`src/rtl/pc_gen_pkg.sv`:
```
// Shared types for the fetch-stage PC generator: FSM states, redirect sources
// and the pending-redirect record.
package pc_gen_pkg;

    localparam int XLEN_DEFAULT = 32;

    typedef enum logic [1:0] {
        PC_BOOT    = 2'd0,
        PC_RUN     = 2'd1,
        PC_HALTED  = 2'd2
    } pc_state_e;

    typedef enum logic [1:0] {
        REDIR_NONE = 2'd0,
        REDIR_EX   = 2'd1,
        REDIR_TRAP = 2'd2
    } redir_src_e;

    typedef struct packed {
        redir_src_e                src;
        logic [XLEN_DEFAULT-1:0]   target;
    } pending_redir_t;

endpackage

```
`src/rtl/pc_redirect_latch.sv`:
```
// Holds a redirect that arrived while fetch could not advance. A latched trap
// is never displaced by a later EX correction; the entry clears once applied.
module pc_redirect_latch
    import pc_gen_pkg::*;
#(
    parameter int XLEN = XLEN_DEFAULT
) (
    input  logic            clk,
    input  logic            reset,
    input  logic            set_trap_i,
    input  logic            set_ex_i,
    input  logic [XLEN-1:0] target_i,
    input  logic            clear_i,
    output logic            valid_o,
    output logic [1:0]      src_o,
    output logic [XLEN-1:0] target_o
);

    redir_src_e      src_q, src_d;
    logic [XLEN-1:0] target_q, target_d;

    always_comb begin
        src_d    = src_q;
        target_d = target_q;
        if (set_trap_i) begin
            src_d    = REDIR_TRAP;
            target_d = target_i;
        end else if (set_ex_i && (src_q != REDIR_TRAP)) begin
            src_d    = REDIR_EX;
            target_d = target_i;
        end else if (clear_i) begin
            src_d    = REDIR_NONE;
            target_d = '0;
        end
    end

    always_ff @(posedge clk or negedge reset) begin
        if (!reset) begin
            src_q    <= REDIR_NONE;
            target_q <= '0;
        end else begin
            src_q    <= src_d;
            target_q <= target_d;
        end
    end

    assign valid_o  = (src_q != REDIR_NONE);
    assign src_o    = src_q;
    assign target_o = target_q;

endmodule

```
`src/rtl/pc_gen_unit.sv`:
```
// Fetch-stage PC generator: prioritised next-PC selection (trap, EX correction,
// latched redirect, predicted target, sequential) under a BOOT/RUN/HALTED FSM.
module pc_gen_unit
    import pc_gen_pkg::*;
#(
    parameter int              XLEN         = XLEN_DEFAULT,
    parameter logic [XLEN-1:0] RESET_VECTOR = '0,
    parameter int              INSTR_BYTES  = 4
) (
    input  logic            clk,
    input  logic            reset,
    input  logic            pc_write,
    input  logic            imem_ready,
    input  logic            ex_redirect_valid,
    input  logic [XLEN-1:0] ex_redirect_target,
    input  logic            trap_valid,
    input  logic [XLEN-1:0] trap_vector,
    input  logic            pred_taken,
    input  logic [XLEN-1:0] pred_target,
    input  logic            halt_req,
    input  logic            resume_req,
    output logic [XLEN-1:0] pc_o,
    output logic            pc_valid_o,
    output logic [XLEN-1:0] pc_plus_o,
    output logic            redirect_pending_o,
    output logic [1:0]      state_o
);

    localparam int              ALIGN      = $clog2(INSTR_BYTES);
    localparam logic [XLEN-1:0] ALIGN_MASK = {XLEN{1'b1}} << ALIGN;

    pc_state_e       state_q, state_d;
    logic [XLEN-1:0] pc_q, pc_d;
    logic            adv;
    logic            pend_valid;
    logic [1:0]      pend_src;
    logic [XLEN-1:0] pend_target;
    logic            set_trap, set_ex, clear_pend;
    logic [XLEN-1:0] latch_target;

    assign adv       = imem_ready && (state_q == PC_RUN);
    assign pc_plus_o = pc_q + XLEN'(INSTR_BYTES);

    // Redirects that cannot be applied now are parked; anything applied on an
    // advancing cycle consumes whatever was parked.
    assign set_trap     = trap_valid && !adv;
    assign set_ex       = ex_redirect_valid && !trap_valid && !adv;
    assign clear_pend   = adv && (trap_valid || ex_redirect_valid || pend_valid);
    assign latch_target = (trap_valid ? trap_vector : ex_redirect_target) & ALIGN_MASK;

    pc_redirect_latch #(
        .XLEN (XLEN)
    ) u_latch (
        .clk        (clk),
        .reset      (reset),
        .set_trap_i (set_trap),
        .set_ex_i   (set_ex),
        .target_i   (latch_target),
        .clear_i    (clear_pend),
        .valid_o    (pend_valid),
        .src_o      (pend_src),
        .target_o   (pend_target)
    );

    always_comb begin
        pc_d = pc_q;
        if (adv) begin
            if (trap_valid) begin
                pc_d = trap_vector & ALIGN_MASK;
            end else if (ex_redirect_valid) begin
                pc_d = ex_redirect_target & ALIGN_MASK;
            end else if (pend_valid) begin
                pc_d = pend_target;
            end else if (pc_write) begin
                pc_d = pred_taken ? (pred_target & ALIGN_MASK) : pc_plus_o;
            end
        end
    end

    // A halt coinciding with a new redirect is deferred so the redirect lands first.
    always_comb begin
        state_d = state_q;
        case (state_q)
            PC_BOOT:   state_d = PC_RUN;
            PC_RUN:    if (halt_req && !trap_valid && !ex_redirect_valid) state_d = PC_HALTED;
            PC_HALTED: if (resume_req) state_d = PC_RUN;
            default:   state_d = PC_BOOT;
        endcase
    end

    always_ff @(posedge clk or negedge reset) begin
        if (!reset) begin
            state_q <= PC_BOOT;
            pc_q    <= RESET_VECTOR;
        end else begin
            state_q <= state_d;
            pc_q    <= pc_d;
        end
    end

    assign pc_o               = pc_q;
    assign pc_valid_o         = (state_q == PC_RUN);
    assign redirect_pending_o = pend_valid;
    assign state_o            = state_q;

endmodule
```
`config.mk`:
```
export PLATFORM = asap7
export DESIGN_NAME = pc_gen_unit
export DESIGN_NICKNAME = d
export VERILOG_FILES = /design/src/rtl/pc_gen_pkg.sv /design/src/rtl/pc_redirect_latch.sv /design/src/rtl/pc_gen_unit.sv
export SDC_FILE = /design/constraint.sdc
export NUM_CORES = 1
export LEC_CHECK = 0
export BUFFER_PORTS_ARGS = -buffer_cell BUFx3_ASAP7_75t_R
export CAP_MARGIN = 30
export CORE_AREA = 1 1 15.4 15.6
export CORNER = BC
export DETAILED_ROUTE_END_ITERATION = 12
export DIE_AREA = 0 0 16.4 16.6
export GPL_ROUTABILITY_DRIVEN = 0
export MAX_ROUTING_LAYER = M5
export PLACE_DENSITY_LB_ADDON = 0.12
export SLEW_MARGIN = 20
export SYNTH_ARGS = -nofsm -noshare
export SYNTH_HDL_FRONTEND = slang
export SYNTH_HIERARCHICAL = 1
export SYNTH_MINIMUM_KEEP_SIZE = 0
export SYNTH_SLANG_ARGS = --single-unit
```
`constraint.sdc`:
```
# times in ps, capacitances in fF
create_clock -name clk -period 605 [get_ports clk]
set_clock_uncertainty 5 [all_clocks]
set_input_delay 30.25 -clock clk [delete_from_list [all_inputs] [get_ports clk]]
set_output_delay 30.25 -clock clk [all_outputs]
set_load 2 [all_outputs]
```
== Word level (Yosys, flattened, before mapping) ==
Index checks and enable logic that the tools add are counted.
Widths: inputs -> output; s select.
Word-level totals
  input bits: 105
  flip-flop bits (word level): 68
  word-level logic and storage cells: 44
Operators by class
  reductions and logical operators: 19
  add/subtract/negate cells: 1
  mux-type cells: 15
  equality and inequality tests: 5
Operators by type and width (count)
  $mux 32: 9
  $add 32x3->32 const B: 1
  $mux 2: 5
  $logic_and 1x1->1: 8
  $pmux 2 s3: 1
  $ne 2x2->1 const B: 2
  $reduce_and 2->1: 2
  $reduce_bool 4->1: 1
  $logic_not 1->1: 3
  $reduce_bool 3->1: 1
  $eq 2x1->1 const B: 1
  $eq 2x2->1 const B: 1
  $logic_not 2->1: 1
  $logic_or 1x1->1: 2
  $ne 2x1->1 const B: 1
  $reduce_bool 2->1: 1

== Longest topological paths before layout ==
Gate-level depths: netlist of the first run.
  word-level depth: 7
  depth in mapped cells: 11
  depth with buffers taken out: 7

== Cells and area by module ==
The synthesis of the first run kept the hierarchy.
Modules (own cells, without submodules)
  pc_gen_unit: cells an instance 468, instances 1, area an instance 55.389 µm²
  pc_redirect_latch: cells an instance 266, instances 1, area an instance 36.260 µm²

== Worst setup path after synthesis of the first run ==
Ideal clock, no wire load.
  path kind: register to register
  start: register u_latch.src_q[1], in the netlist u_latch/src_o[1]
  end: register u_latch.target_q[16], in the netlist u_latch/target_o[16]
  data arrival time: 251.6 ps
  data required time: 585.4 ps
  setup time: 14.6 ps
  cell stages (with the launch flop): 12
  path buffers: 5
  path slack: 333.8 ps
  period minus slack after synthesis: 271.2 ps
  path through: DFFASRHQNx1 > BUFx6f > BUFx2 > NAND2x1 > BUFx2 > OR3x1 > AND2x2 > BUFx3 > BUFx2 > OR3x1 > INVx1 > AO21x2
On the way
  word-level cells in the longest chain between the ends: 4
  elaborated cells between the ends (all ways): 8
  classes of those cells: eq/ne: 1; mux: 2; reduce/logical: 5
RTL lines
  from (decl): RTL line pc_redirect_latch.sv:19  | redir_src_e src_q, src_d;
  from (signal assigned): RTL line pc_redirect_latch.sv:42  | src_q <= src_d;
  $reduce_bool 2->1: RTL line pc_redirect_latch.sv:47  | assign valid_o = (src_q != REDIR_NONE);
  via redirect_pending_o: RTL line pc_gen_unit.sv:25  | output logic redirect_pending_o,
  $logic_or 1x1->1: RTL line pc_gen_unit.sv:48  | assign clear_pend = adv && (trap_valid || ex_redirect_valid || pend_valid);
  $logic_and 1x1->1: RTL line pc_gen_unit.sv:48
  via clear_pend: RTL line pc_gen_unit.sv:38  | logic set_trap, set_ex, clear_pend;
  $reduce_bool 3->1 (no source line)
  to (signal assigned): RTL line pc_redirect_latch.sv:43  | target_q <= target_d;
  to (decl): RTL line pc_redirect_latch.sv:20  | logic [XLEN-1:0] target_q, target_d;
The timed path passes the listed nets, and every way through them passes these cells.
A chain may end at the register's enable or synchronous reset.

== Worst setup path after layout of the first run ==
  start: input trap_valid
  end: register u_latch.target_q[5], in the netlist u_latch/target_o[5]
On the way
  elaborated cells between the ends (all ways): 12
  classes of those cells: mux: 3; reduce/logical: 9
RTL lines
  from (decl): RTL line pc_gen_unit.sv:16  | input logic trap_valid,
  $logic_and 1x1->1 *: RTL line pc_gen_unit.sv:46  | assign set_trap = trap_valid && !adv;
  via set_trap: RTL line pc_gen_unit.sv:38
  $reduce_bool 3->1 (no source line) or $mux 32 (tied branches)
Mark *: on every way through the listed nets, which the timed path passes. The rest lies on a longest branch.

==> results.json, run 1 <==
{
  "outcome": "complete, no violations",
  "clock-sinks": 68,
  "max_freq_mhz": 2607,
  "cts.path.max_buffers": 2,
  "core_um2": 205.5,
  "post-route-drc-count": 0,
  "synthesis.yosys.warnings": 33,
  "synthCells": 734,
  "portBuffers": 166,
  "area_delta_synth_final_pct": 18.66,
  "power_per_standard_cell_area_nw_per_um2": 6693,
  "grt_overflow": 0,
  "grt_first_pass_wirelength_um": 3796,
  "die_height_um": 16.60,
  "critPathKind": "input pin to flip-flop",
  "ys_ff_latch": 68,
  "drt.antenna.violating_nets": 0,
  "largest_net_degree_at_the_start_of_global_routing": 67,
  "synthesized_cell_area_um2": 91.65,
  "leakagePower_nw": 59.67,
  "synth_sequential_area_ratio_pct": 28.13,
  "route.detailed.wl_per_inst_um": 2.405,
  "route.vias.total": 7647,
  "drt_first_pass_iters": 4,
  "final_layout_size_suffix_gt1_share_pct": 44.76,
  "layout_commonest_cell": "BUFx3_ASAP7_75t_R",
  "fin_ws_ps": 221.4,
  "avgSynthCellArea_um2": 0.1249,
  "worst-endpoint-required_ps": 642,
  "drt_iter0_markers": 253,
  "nNetsFinal": 1026,
  "timing.max_slew.rel_slack_pct": 19.52,
  "drv_cap": 0,
  "cts_inserted_buffers": 9,
  "setup_tns_ps": 0,
  "mostFrequentLayoutCells": "BUFx3_ASAP7_75t_R (170), INVx1_ASAP7_75t_R (108), DFFASRHQNx1_ASAP7_75t_R (68), TIEHIx1_ASAP7_75t_R (68), AO21x1_ASAP7_75t_R (61)",
  "worstSkewPairLatency_ps": 47,
  "critPathMaxFanout": 66,
  "pin_count": 173,
  "r2r_setup_slack_ps": 256,
  "async_reset_ff_share_pct": 100.0,
  "timing.critical_path.arrival_ps": 420,
  "synth_cell_type_count": 42,
  "postCtsResizedCells": 0,
  "die-width_um": 16.40,
  "antenna-diode-count": 0,
  "post_drt_via_cell_ratio": 7.417,
  "final.min_clock_period_ps": 383.6,
  "cts.root.buffer_cell": "BUFx4_ASAP7_75t_R",
  "worstHoldStart": "pred_target[27]",
  "startpoint_type": "input pin",
  "total_half_perimeter_wirelength_after_legalization_and_detailed_placement_um": 1773,
  "clock_tree_from_tritoncts": "built",
  "postSynth.topFlopCell": "DFFASRHQNx1_ASAP7_75t_R",
  "worst_hold_path_type": "input pin to flip-flop",
  "finalSetupViolCount": 0,
  "rsz0062_at_grt": "no",
  "post-place-ws_ps": 169.7,
  "fillerInstances": 1145,
  "floorplan.initialDensity_pct": 44.59,
  "post-route-util_pct": 52.91,
  "fp-row-count": 53,
  "grt_pass1_vias": 6901,
  "grtUsageTotal_pct": 14.17,
  "count_of_final_hold_check_violations": 0,
  "final_min_period_over_clock_period_pct": 63.41,
  "timing.critical_path.to_type": "flip-flop",
  "wirelength_um": 2480,
  "die-area_um2": 272.2,
  "vdd_ir_drop_max_v": 0.001805,
  "maxSlewViolCount": 0,
  "setup.worst_path.start": "trap_valid",
  "whs_ps": 3.689,
  "clk_pin_slew_worst_paths_ps": 16,
  "cts-htree-levels": 3,
  "worstReg2RegStart": "state_o[0]$_DFFE_PN0P_",
  "worst-slew-pin-transition_ps": 257.5
}
==> state kept, by name (all words and copies together), names as in the netlist <==
register,count
pc_o,32
state_o,2
u_latch/src_o,2
u_latch/target_o,32
==> worst max-delay path, stage by stage <==
cell and delay [ps]:
BUFx3_ASAP7_75t_R 26, INVx1_ASAP7_75t_R 94, NOR2x2_ASAP7_75t_R 113, BUFx3_ASAP7_75t_R 65, OA21x2_ASAP7_75t_R 26, OA31x2_ASAP7_75t_R 20, AO21x2_ASAP7_75t_R 18
==> timing repair <==
item | 4_1_cts | 5_1_grt
endpoints found under the hold margin | 34 | 0
setup buffers | 0 | 0
hold buffers | 7 | 0
==> synthesized netlist by cell type, types with 2 or more instances <==
master / n / area, um^2
NAND2x1_ASAP7_75t_R: 7 / 0.6124
AND2x2_ASAP7_75t_R: 46 / 4.024
BUFx3_ASAP7_75t_R: 5 / 0.4374
OA21x2_ASAP7_75t_R: 52 / 5.307
AO22x1_ASAP7_75t_R: 2 / 0.2624
BUFx6f_ASAP7_75t_R: 15 / 2.187
TIEHIx1_ASAP7_75t_R: 2 / 0.08748
AOI22x1_ASAP7_75t_R: 7 / 1.021
DFFASRHQNx1_ASAP7_75t_R: 68 / 25.78
AOI211x1_ASAP7_75t_R: 11 / 1.925
AO21x2_ASAP7_75t_R: 33 / 3.368
OR5x1_ASAP7_75t_R: 3 / 0.3499
OA31x2_ASAP7_75t_R: 34 / 7.436
AOI21x1_ASAP7_75t_R: 12 / 1.400
OR2x2_ASAP7_75t_R: 21 / 1.837
OA211x2_ASAP7_75t_R: 8 / 0.9331
INVx1_ASAP7_75t_R: 108 / 4.724
AOI221x1_ASAP7_75t_R: 2 / 0.4082
AND3x1_ASAP7_75t_R: 30 / 2.624
XNOR2x2_ASAP7_75t_R: 16 / 2.566
NOR2x1_ASAP7_75t_R: 14 / 1.225
OR3x1_ASAP7_75t_R: 55 / 4.811
OR3x2_ASAP7_75t_R: 2 / 0.2041
OA22x2_ASAP7_75t_R: 3 / 0.4374
AO221x1_ASAP7_75t_R: 17 / 2.479
OR4x1_ASAP7_75t_R: 23 / 2.347
NOR3x1_ASAP7_75t_R: 4 / 0.6415
AND4x1_ASAP7_75t_R: 3 / 0.3062
BUFx2_ASAP7_75t_R: 44 / 3.208
OAI21x1_ASAP7_75t_R: 12 / 1.400
BUFx4f_ASAP7_75t_R: 4 / 0.4666
AO21x1_ASAP7_75t_R: 61 / 5.336
==> cells by family after synthesis <==
group / count (synthesis) / share of synthesized area, %
flops: 68 / 28.13
other cells: 3 / 0.1432
buf+inv: 179 / 12.47
simple gates: 209 / 20.89
xor+xnor: 17 / 2.975
compound gates: 258 / 35.40
==> routing by layer <==
| layer | wire, um | track usage (%) | vias to the layer above |
|---|---|---|---|
| M3 | 1168 | 20.91 | 516 |
| M5 | 127 | 3.922 | 0 |
| M7 | 0 | - | - |
| M2 | 949 | 26.32 | 4155 |
| M1 | - | - | 2845 |
| M6 | 0 | - | 0 |
| M4 | 234 | 2.219 | 131 |
==> metrics by stage <==
| step | area, um^2 | total power, W | cells |
|---|---|---|---|
| floorplan | 94.58 | 0.0004931 | 801 |
| global placement | 106.0 | 0.0005892 | 1008 |
| detailed placement | 106.4 | 0.0005924 | 1009 |
| CTS | 108.8 | 0.0007292 | 1031 |
| global route | 108.8 | 0.0007516 | 1031 |
| finish | 108.8 | 0.0007279 | 1031 |
==> worst paths after layout <==
kind / cells after the start / to
worst min-delay path: 4 / pc_o[27]$_DFFE_PN0P_
min in group asynchronous: 3 / pc_o[20]$_DFFE_PN0P_
worst max-delay path: 7 / u_latch/target_o[5]$_DFFE_PN0P_
max in group asynchronous: 4 / u_latch/target_o[27]$_DFFE_PN0P_
worst max register to register: 7 / u_latch/target_o[27]$_DFFE_PN0P_
worst min register to register: 1 / pc_o[26]$_DFFE_PN0P_
==> area by class of cell <==
cell class / count / area (um^2) / share of cell area [%]
clock buffers: 15 / 1.881 / 1.729
inverters: 110 / 4.870 / 4.478
multi-input cells: 484 / 54.37 / 49.99
flip-flops and latches: 68 / 25.78 / 23.70
well taps: 106 / 3.091 / 2.842
tie cells: 70 / 3.062 / 2.815
repair buffers: 178 / 15.70 / 14.44
==> report_power, final <==
| part | switching, W | internal [W] | leakage [nW] |
|---|---|---|---|
| clock network | 0.0000608 | 0.0000765 | 1.53 |
| logic | 0.000174 | 0.000193 | 50.4 |
| registers | 0.0000421 | 0.000182 | 7.70 |
| total | 0.000277 | 0.000451 | 59.7 |
Note: power is estimated with default switching activity, not from simulation.
==> inputs of run 2 (changes only) <==
- ABC_AREA: not set -> 1
- CORE_AREA: 1 1 15.4 15.6 -> 1 1 14.6 14.8
- DIE_AREA: 0 0 16.4 16.6 -> 0 0 15.6 15.8
- clock period: 605 -> 395 ps (I/O delays scaled with it)
==> run 2 against run 1 <==
  * Count of clock-buffer cells in the layout unchanged
  * Die area down 9.5%
  * Hold slack worse by 2.0 ps
  * Final area down 2.2%
  * Sequential share of layout area up 0.53 points
  * Critical endpoint is now u_latch/target_o[10]$_DFFE_PN0P_
==> results.json, run 2 <==
{
  "worst_hold_path_type": "input pin to flip-flop",
  "post-place-cells": 925,
  "synth_cell_type_count": 30,
  "post_layout_nonfiller_instances": 1018,
  "final_min_period_over_clock_period_pct": 75.64,
  "timing.critical_path.arrival_ps": 332,
  "async_reset_ff_share_pct": 100.0,
  "m3RoutedLength_um": 979,
  "synth_area_leaders": "DFFASRHQNx1_ASAP7_75t_R (32%), OAI21x1_ASAP7_75t_R (14%), AOI221x1_ASAP7_75t_R (7.3%), AND2x2_ASAP7_75t_R (6.0%), NOR2x1_ASAP7_75t_R (5.6%)",
  "critPathKind": "flip-flop to flip-flop",
  "route.detailed.wl_per_inst_um": 1.993,
  "critPathMaxFanout": 33,
  "vdd_ir_drop_max_v": 0.004855,
  "postCtsResizedCells": 0,
  "cp_num_buf_inv": 2,
  "avgSynthCellArea_um2": 0.1305,
  "drt_iter0_markers": 152,
  "cts-htree-levels": 3,
  "ys_ff_latch": 68,
  "die-width_um": 15.60,
  "count_of_final_hold_check_violations": 0,
  "cts_inserted_buffers": 9,
  "cp_top_family": "simple AND/OR/NAND/NOR gates",
  "startpoint_type": "flip-flop",
  "cp_cell_sequence": "NAND2x1, NOR2x2, BUFx3, NOR2x1, INVx1, NAND3x2, OAI21x1",
  "synth_sequential_area_ratio_pct": 31.60,
  "post-route-drc-count": 0,
  "rsz0062_at_grt": "no",
  "clk_pin_slew_worst_paths_ps": 16,
  "floorplan.initialDensity_pct": 44.58,
  "synthesis.yosys.warnings": 33,
  "hold_buffers": 78,
  "timing.critical_path.to_type": "flip-flop",
  "worstSkewPairLatency_ps": 47,
  "synthCells": 625,
  "maxSlewViolCount": 0,
  "synthesized_cell_area_um2": 81.58,
  "yosys.area.top_type": "DFFASRHQNx1_ASAP7_75t_R",
  "post_drt_via_cell_ratio": 6.547,
  "outcome": "complete, no violations",
  "post-synth-top-area-fraction_pct": 31.60,
  "crit_path_max_incr_delay_ps": 63,
  "pin_count": 173,
  "total_half_perimeter_wirelength_after_legalization_and_detailed_placement_um": 1545,
  "max_freq_mhz": 3347,
  "post_cts.repair.setup_buffers": 0,
  "drt_first_pass_iters": 4,
  "timing.critical_path.slowest_stage_cell": "NAND3x2_ASAP7_75t_R",
  "wl_m4_um": 178,
  "timing.max_slew.rel_slack_pct": 49.48,
  "cts.path.max_buffers": 2,
  "route.vias.total": 6665,
  "m2_length_um": 770,
  "largest_net_degree_at_the_start_of_global_routing": 43,
  "final.min_clock_period_ps": 298.8,
  "clock_tree_from_tritoncts": "built",
  "die-area_um2": 246.5,
  "leakagePower_nw": 56.06,
  "grtUsageTotal_pct": 13.26,
  "fp-row-count": 50,
  "clock-sinks": 68,
  "synth_common_cells": "OAI21x1_ASAP7_75t_R (95), INVx1_ASAP7_75t_R (89), DFFASRHQNx1_ASAP7_75t_R (68), AND2x2_ASAP7_75t_R (56), NOR2x1_ASAP7_75t_R (52)",
  "nNetsFinal": 1019,
  "core_um2": 183.0,
  "setup_tns_ps": 0,
  "grt_overflow": 0,
  "final_layout_size_suffix_gt1_share_pct": 42.27,
  "grt_first_pass_wirelength_um": 3195,
  "portBuffers": 166,
  "yosysMostFrequentCell": "OAI21x1_ASAP7_75t_R",
  "finalSetupViolCount": 0,
  "power_per_standard_cell_area_nw_per_um2": 18130,
  "wirelength_um": 2029,
  "area_delta_synth_final_pct": 30.42,
  "die_height_um": 15.80,
  "drt.antenna.violating_nets": 0,
  "drv_cap": 0,
  "postSynth.topFlopCell": "DFFASRHQNx1_ASAP7_75t_R",
  "cts.root.buffer_cell": "BUFx4_ASAP7_75t_R",
  "antenna-diode-count": 0,
  "grt_pass1_vias": 6493,
  "layout_commonest_cell": "BUFx3_ASAP7_75t_R",
  "mostFrequentLayoutCells": "BUFx3_ASAP7_75t_R (172), OAI21x1_ASAP7_75t_R (95), INVx1_ASAP7_75t_R (89), BUFx2_ASAP7_75t_R (80)",
  "worst-endpoint-required_ps": 428,
  "r2r_setup_slack_ps": 96,
  "worst-slew-pin-transition_ps": 161.7
}
[run 2: cell types whose count changed in the layout (fill, tap and decap cells not counted), moves of 31 or more]
cell / change
AO21x2_ASAP7_75t_R: -32
OAI21x1_ASAP7_75t_R: +83
OA31x2_ASAP7_75t_R: -34
OA21x2_ASAP7_75t_R: -31
NOR2x1_ASAP7_75t_R: +39
OR3x1_ASAP7_75t_R: -55
BUFx2_ASAP7_75t_R: +71
[run 2: tightest hold or removal path, stage by stage]
cell	delay, ps
BUFx3_ASAP7_75t_R	10
NAND2x1_ASAP7_75t_R	6
INVx1_ASAP7_75t_R	4
AO21x1_ASAP7_75t_R	15
OAI21x1_ASAP7_75t_R	6
OAI21x1_ASAP7_75t_R	5
[run 2: per-layer routing]
layer / vias to the layer above / track usage [%] / part of all wire [%]
M1: 2556 / - / -
M2: 3610 / 22.91 / 38
M3: 400 / 20.77 / 48
M4: 99 / 2.465 / 8.8
M5: 0 / 3.549 / 4.9
M6: 0 / - / 0
M7: - / - / 0
[run 2: layout make-up]
class                           count  area (um^2)
Timing Repair Buffer              252        21.20
Fill cell                         980        76.59
Clock buffer                       15        1.881
Tie cell                           70        3.062
Multi-Input combinational cell    417        47.18
Inverter                           96        4.374
Sequential cell                    68        25.78
Tap cell                          100        2.916
[run 2: final timing paths]
path | startpoint | cells after the start | end
max in group asynchronous | reset | 5 | u_latch/target_o[8]$_DFFE_PN0P_
min in group asynchronous | reset | 5 | pc_o[26]$_DFFE_PN0P_
min reg2reg | u_latch/target_o[14]$_DFFE_PN0P_ | 1 | u_latch/target_o[14]$_DFFE_PN0P_
min | trap_vector[2] | 6 | u_latch/target_o[2]$_DFFE_PN0P_
max | u_latch/src_o[1]$_DFFE_PN0P_ | 7 | u_latch/target_o[10]$_DFFE_PN0P_
max reg2reg | u_latch/src_o[1]$_DFFE_PN0P_ | 7 | u_latch/target_o[10]$_DFFE_PN0P_
[run 2: where the power goes]
| part | internal [W] | switching [W] | total, W | leakage (nW) |
|---|---|---|---|---|
| Combinational | 0.000538 | 0.000611 | 0.00115 | 46.7 |
| Clock | 0.000117 | 0.0000899 | 0.000207 | 1.53 |
| Sequential | 0.000419 | 0.000155 | 0.000574 | 7.86 |
[run 2: cells by family after synthesis]
logic type             after synthesis  synth area share [%]
XOR/XNOR                            25                 4.915
AO/OA/AOI/OAI                      228                 34.08
flip-flops                          68                 31.60
other                                3                0.1609
AND/OR/NAND/NOR                    164                 18.82
buffers and inverters              137                 10.42
[run 2: per-stage QoR]
step	utilization (%)	hold WS (ps)	setup slack (ps)	total power, W	instance area [um^2]
3_5_place_dp	54.01	23.71	103.7	0.001686	98.82
5_1_grt	58.14	1.251	84.86	0.001998	106.4
4_1_cts	58.14	0.3228	98.13	0.001934	106.4
6_report	58.14	1.693	96.23	0.001929	106.4
2_1_floorplan	-	-2.154	177.3	0.001400	84.51
3_3_place_gp	53.83	32.77	108.9	0.001674	98.50
==> inputs of run 3 (changes only) <==
- ABC_AREA: 1 -> 0
- CORE_AREA: 1 1 14.6 14.8 -> 1 1 15.4 15.6
- DIE_AREA: 0 0 15.6 15.8 -> 0 0 16.4 16.6
- clock period: 395 -> 241 ps (I/O delays scaled with it)
==> run 3 against run 2 <==
  * The flow now finishes with violations (negative setup slack)
  * Non-clock buffer count increased by 16
  * Flip-flop and latch count stayed put
  * Sequential share of layout area shrank 2.2 points
  * Sequential power is 8.5% lower
  * Clock power up 64%
  * Setup slack worse by 120 ps
  * Global-route usage increased by 1.6 points
  * Cell count rose by 10%
  * Via count is 22% higher
  * Count of clock-buffer cells in the layout unchanged
  * Hold slack improved by 1.3 ps
  * Critical endpoint is now pc_plus_o[23]
  * Largest cell class unchanged
==> results.json, run 3 (synthesized netlist as in run 1, its figures left out) <==
{
  "startpoint_type": "flip-flop",
  "finalSetupViolCount": 19,
  "clock-sinks": 68,
  "critical_path_depth": 6,
  "worstHoldStart": "pred_target[11]",
  "worst_hold_path_type": "input pin to flip-flop",
  "setup_tns_ps": -276.7,
  "critPathKind": "flip-flop to output port",
  "timing.critical_path.to_type": "output port",
  "final_min_period_over_clock_period_pct": 109.6,
  "fillerInstances": 1146,
  "hold_depth": 4,
  "drv_cap": 0,
  "drt_first_pass_iters": 4,
  "post-route-drc-count": 0,
  "clk_pin_slew_worst_paths_ps": 17,
  "route.vias.total": 8126,
  "power_per_standard_cell_area_nw_per_um2": 16370,
  "route.detailed.wl_per_inst_um": 2.322,
  "timing.critical_path.slowest_stage_cell": "DFFASRHQNx1_ASAP7_75t_R",
  "grtUsageTotal_pct": 14.83,
  "pin_count": 173,
  "cts-htree-levels": 3,
  "post_layout_nonfiller_instances": 1121,
  "floorplan.initialDensity_pct": 44.59,
  "max_freq_mhz": 3787,
  "whs_ps": 2.979,
  "grt_pass1_vias": 7314,
  "fin_ws_ps": -23.07,
  "crit_path_max_incr_delay_ps": 44,
  "worstReg2RegStart": "state_o[0]$_DFFE_PN0P_",
  "clock_tree_from_tritoncts": "built",
  "largest_net_degree_at_the_start_of_global_routing": 42,
  "die_height_um": 16.60,
  "critPathMaxFanout": 4,
  "mostFrequentLayoutCells": "BUFx3_ASAP7_75t_R (222), INVx1_ASAP7_75t_R (108), DFFASRHQNx1_ASAP7_75t_R (68), TIEHIx1_ASAP7_75t_R (68), AO21x1_ASAP7_75t_R (61)",
  "vdd_ir_drop_max_v": 0.004293,
  "grt_first_pass_wirelength_um": 3954,
  "leakagePower_nw": 68.27,
  "critical_path.reg2reg.endpoint": "u_latch/target_o[23]$_DFFE_PN0P_",
  "maxSlewViolCount": 0,
  "die-area_um2": 272.2,
  "post-place-cells": 1050,
  "core_um2": 205.5,
  "worstHoldEndpoint": "pc_o[11]$_DFFE_PN0P_",
  "final.min_clock_period_ps": 264.1,
  "worstSkewPairLatency_ps": 47,
  "timing.critical_path.arrival_ps": 247,
  "fp-row-count": 53,
  "cp_top_family": "simple AND/OR/NAND/NOR gates",
  "outcome": "complete, but fails checks",
  "cts.root.buffer_cell": "BUFx4_ASAP7_75t_R",
  "area_delta_synth_final_pct": 27.76,
  "failed_checks": "negative setup slack",
  "post_dp_cell_area_um2": 110.5,
  "wirelength_um": 2603,
  "total_half_perimeter_wirelength_after_legalization_and_detailed_placement_um": 1936,
  "post-layout-total-power_w": 0.001917,
  "antenna-diode-count": 0,
  "grt_overflow": 0,
  "depth_of_the_worst_register_to_register_path": 8,
  "portBuffers": 166,
  "cp_cell_sequence": "OR5x1, OR3x2, BUFx6f, OR4x1, OA21x2, BUFx3",
  "cts.path.max_buffers": 2,
  "r2r_setup_slack_ps": 3,
  "finalInstanceArea_um2": 117.1,
  "worst-endpoint-required_ps": 224,
  "drt_iter0_markers": 144,
  "timing.max_slew.rel_slack_pct": 67.91,
  "rsz0062_at_grt": "yes",
  "drt.antenna.violating_nets": 0,
  "post_drt_via_cell_ratio": 7.249,
  "worst-slew-pin-transition_ps": 102.7,
  "cts_inserted_buffers": 9,
  "layout_commonest_cell": "BUFx3_ASAP7_75t_R",
  "final_layout_size_suffix_gt1_share_pct": 50.05,
  "count_of_final_hold_check_violations": 0,
  "die-width_um": 16.40,
  "cp_num_buf_inv": 2,
  "nNetsFinal": 1116
}
[run 3: cell count changes in the layout (fill, tap and decap cells not counted), sizes merged, moves of 28 or more]
cell / before / now
AO21: 47 / 94
NAND2: 35 / 7
NOR2: 60 / 14
OA21: 21 / 52
OA31: 0 / 34
OAI21: 95 / 12
OR3: 0 / 57
[run 3: repair_timing]
action / CTS / global route
setup buffers: 14 / 9
resized for setup: 2 / 5
hold buffers: 33 / 0
endpoints found under the setup margin: 22 / 23
pin swaps: 9 / 6
endpoints found under the hold margin: 50 / 0
[run 3: worst register-to-register path, stage by stage (launching register included)]
cell and delay, ps:
DFFASRHQNx1_ASAP7_75t_R 48, INVx1_ASAP7_75t_R 19, AND3x1_ASAP7_75t_R 24, BUFx3_ASAP7_75t_R 21, NOR2x2_ASAP7_75t_R 13, BUFx3_ASAP7_75t_R 34
OA21x2_ASAP7_75t_R 32, OA31x2_ASAP7_75t_R 19, AO21x2_ASAP7_75t_R 18
[run 3: how the worst max path moves through the flow]
stage / end / slack, ps / start
final: pc_plus_o[23] / -23 / pc_o[3]$_DFFE_PN0P_
after global routing: pc_plus_o[26] / -31 / pc_o[3]$_DFFE_PN0P_
after CTS: pc_plus_o[27] / -27 / pc_o[2]$_DFFE_PN0P_
after detailed placement: pc_o[8]$_DFFE_PN0P_ / 11 / u_latch/src_o[0]$_DFFE_PN0P_
after global placement: pc_o[8]$_DFFE_PN0P_ / 13 / u_latch/src_o[0]$_DFFE_PN0P_
after floorplan: pc_o[26]$_DFFE_PN0P_ / -10 / pc_o[2]$_DFFE_PN0P_
[run 3: stage by stage]
step / worst slack [ps] / util [%]
floorplan: -10.26 / -
global placement: 13.04 / 53.60
detailed placement: 10.83 / 53.75
CTS: -26.69 / 56.44
global route: -30.62 / 56.97
finish: -23.07 / 56.97
[run 3: final cells by class]
type | count | area [um^2] | area share, %
Multi-Input combinational cell | 484 | 54.56 | 46.59
Inverter | 110 | 4.870 | 4.159
Sequential cell | 68 | 25.78 | 22.01
Tie cell | 70 | 3.062 | 2.615
Clock buffer | 15 | 1.837 | 1.569
Timing Repair Buffer | 268 | 23.90 | 20.41
Tap cell | 106 | 3.091 | 2.640
[run 3: report_power, final]
group	leakage [nW]	total, W	switching [W]	internal, W
sequential	7.70	0.000525	0.0000680	0.000457
clock	1.50	0.000340	0.000152	0.000188
combinational	59.1	0.00105	0.000499	0.000552
total	68.3	0.00192	0.000719	0.00120
[run 3: metal layers]
metal  track usage (%)  wire (um)  vias to the layer above
M1                   -          -                     3025
M2               27.45        975                     4339
M3               21.75       1228                      614
M4               2.307        264                      148
M5               4.364        135                        0
M6                   -          0                        0
M7                   -          0                        -
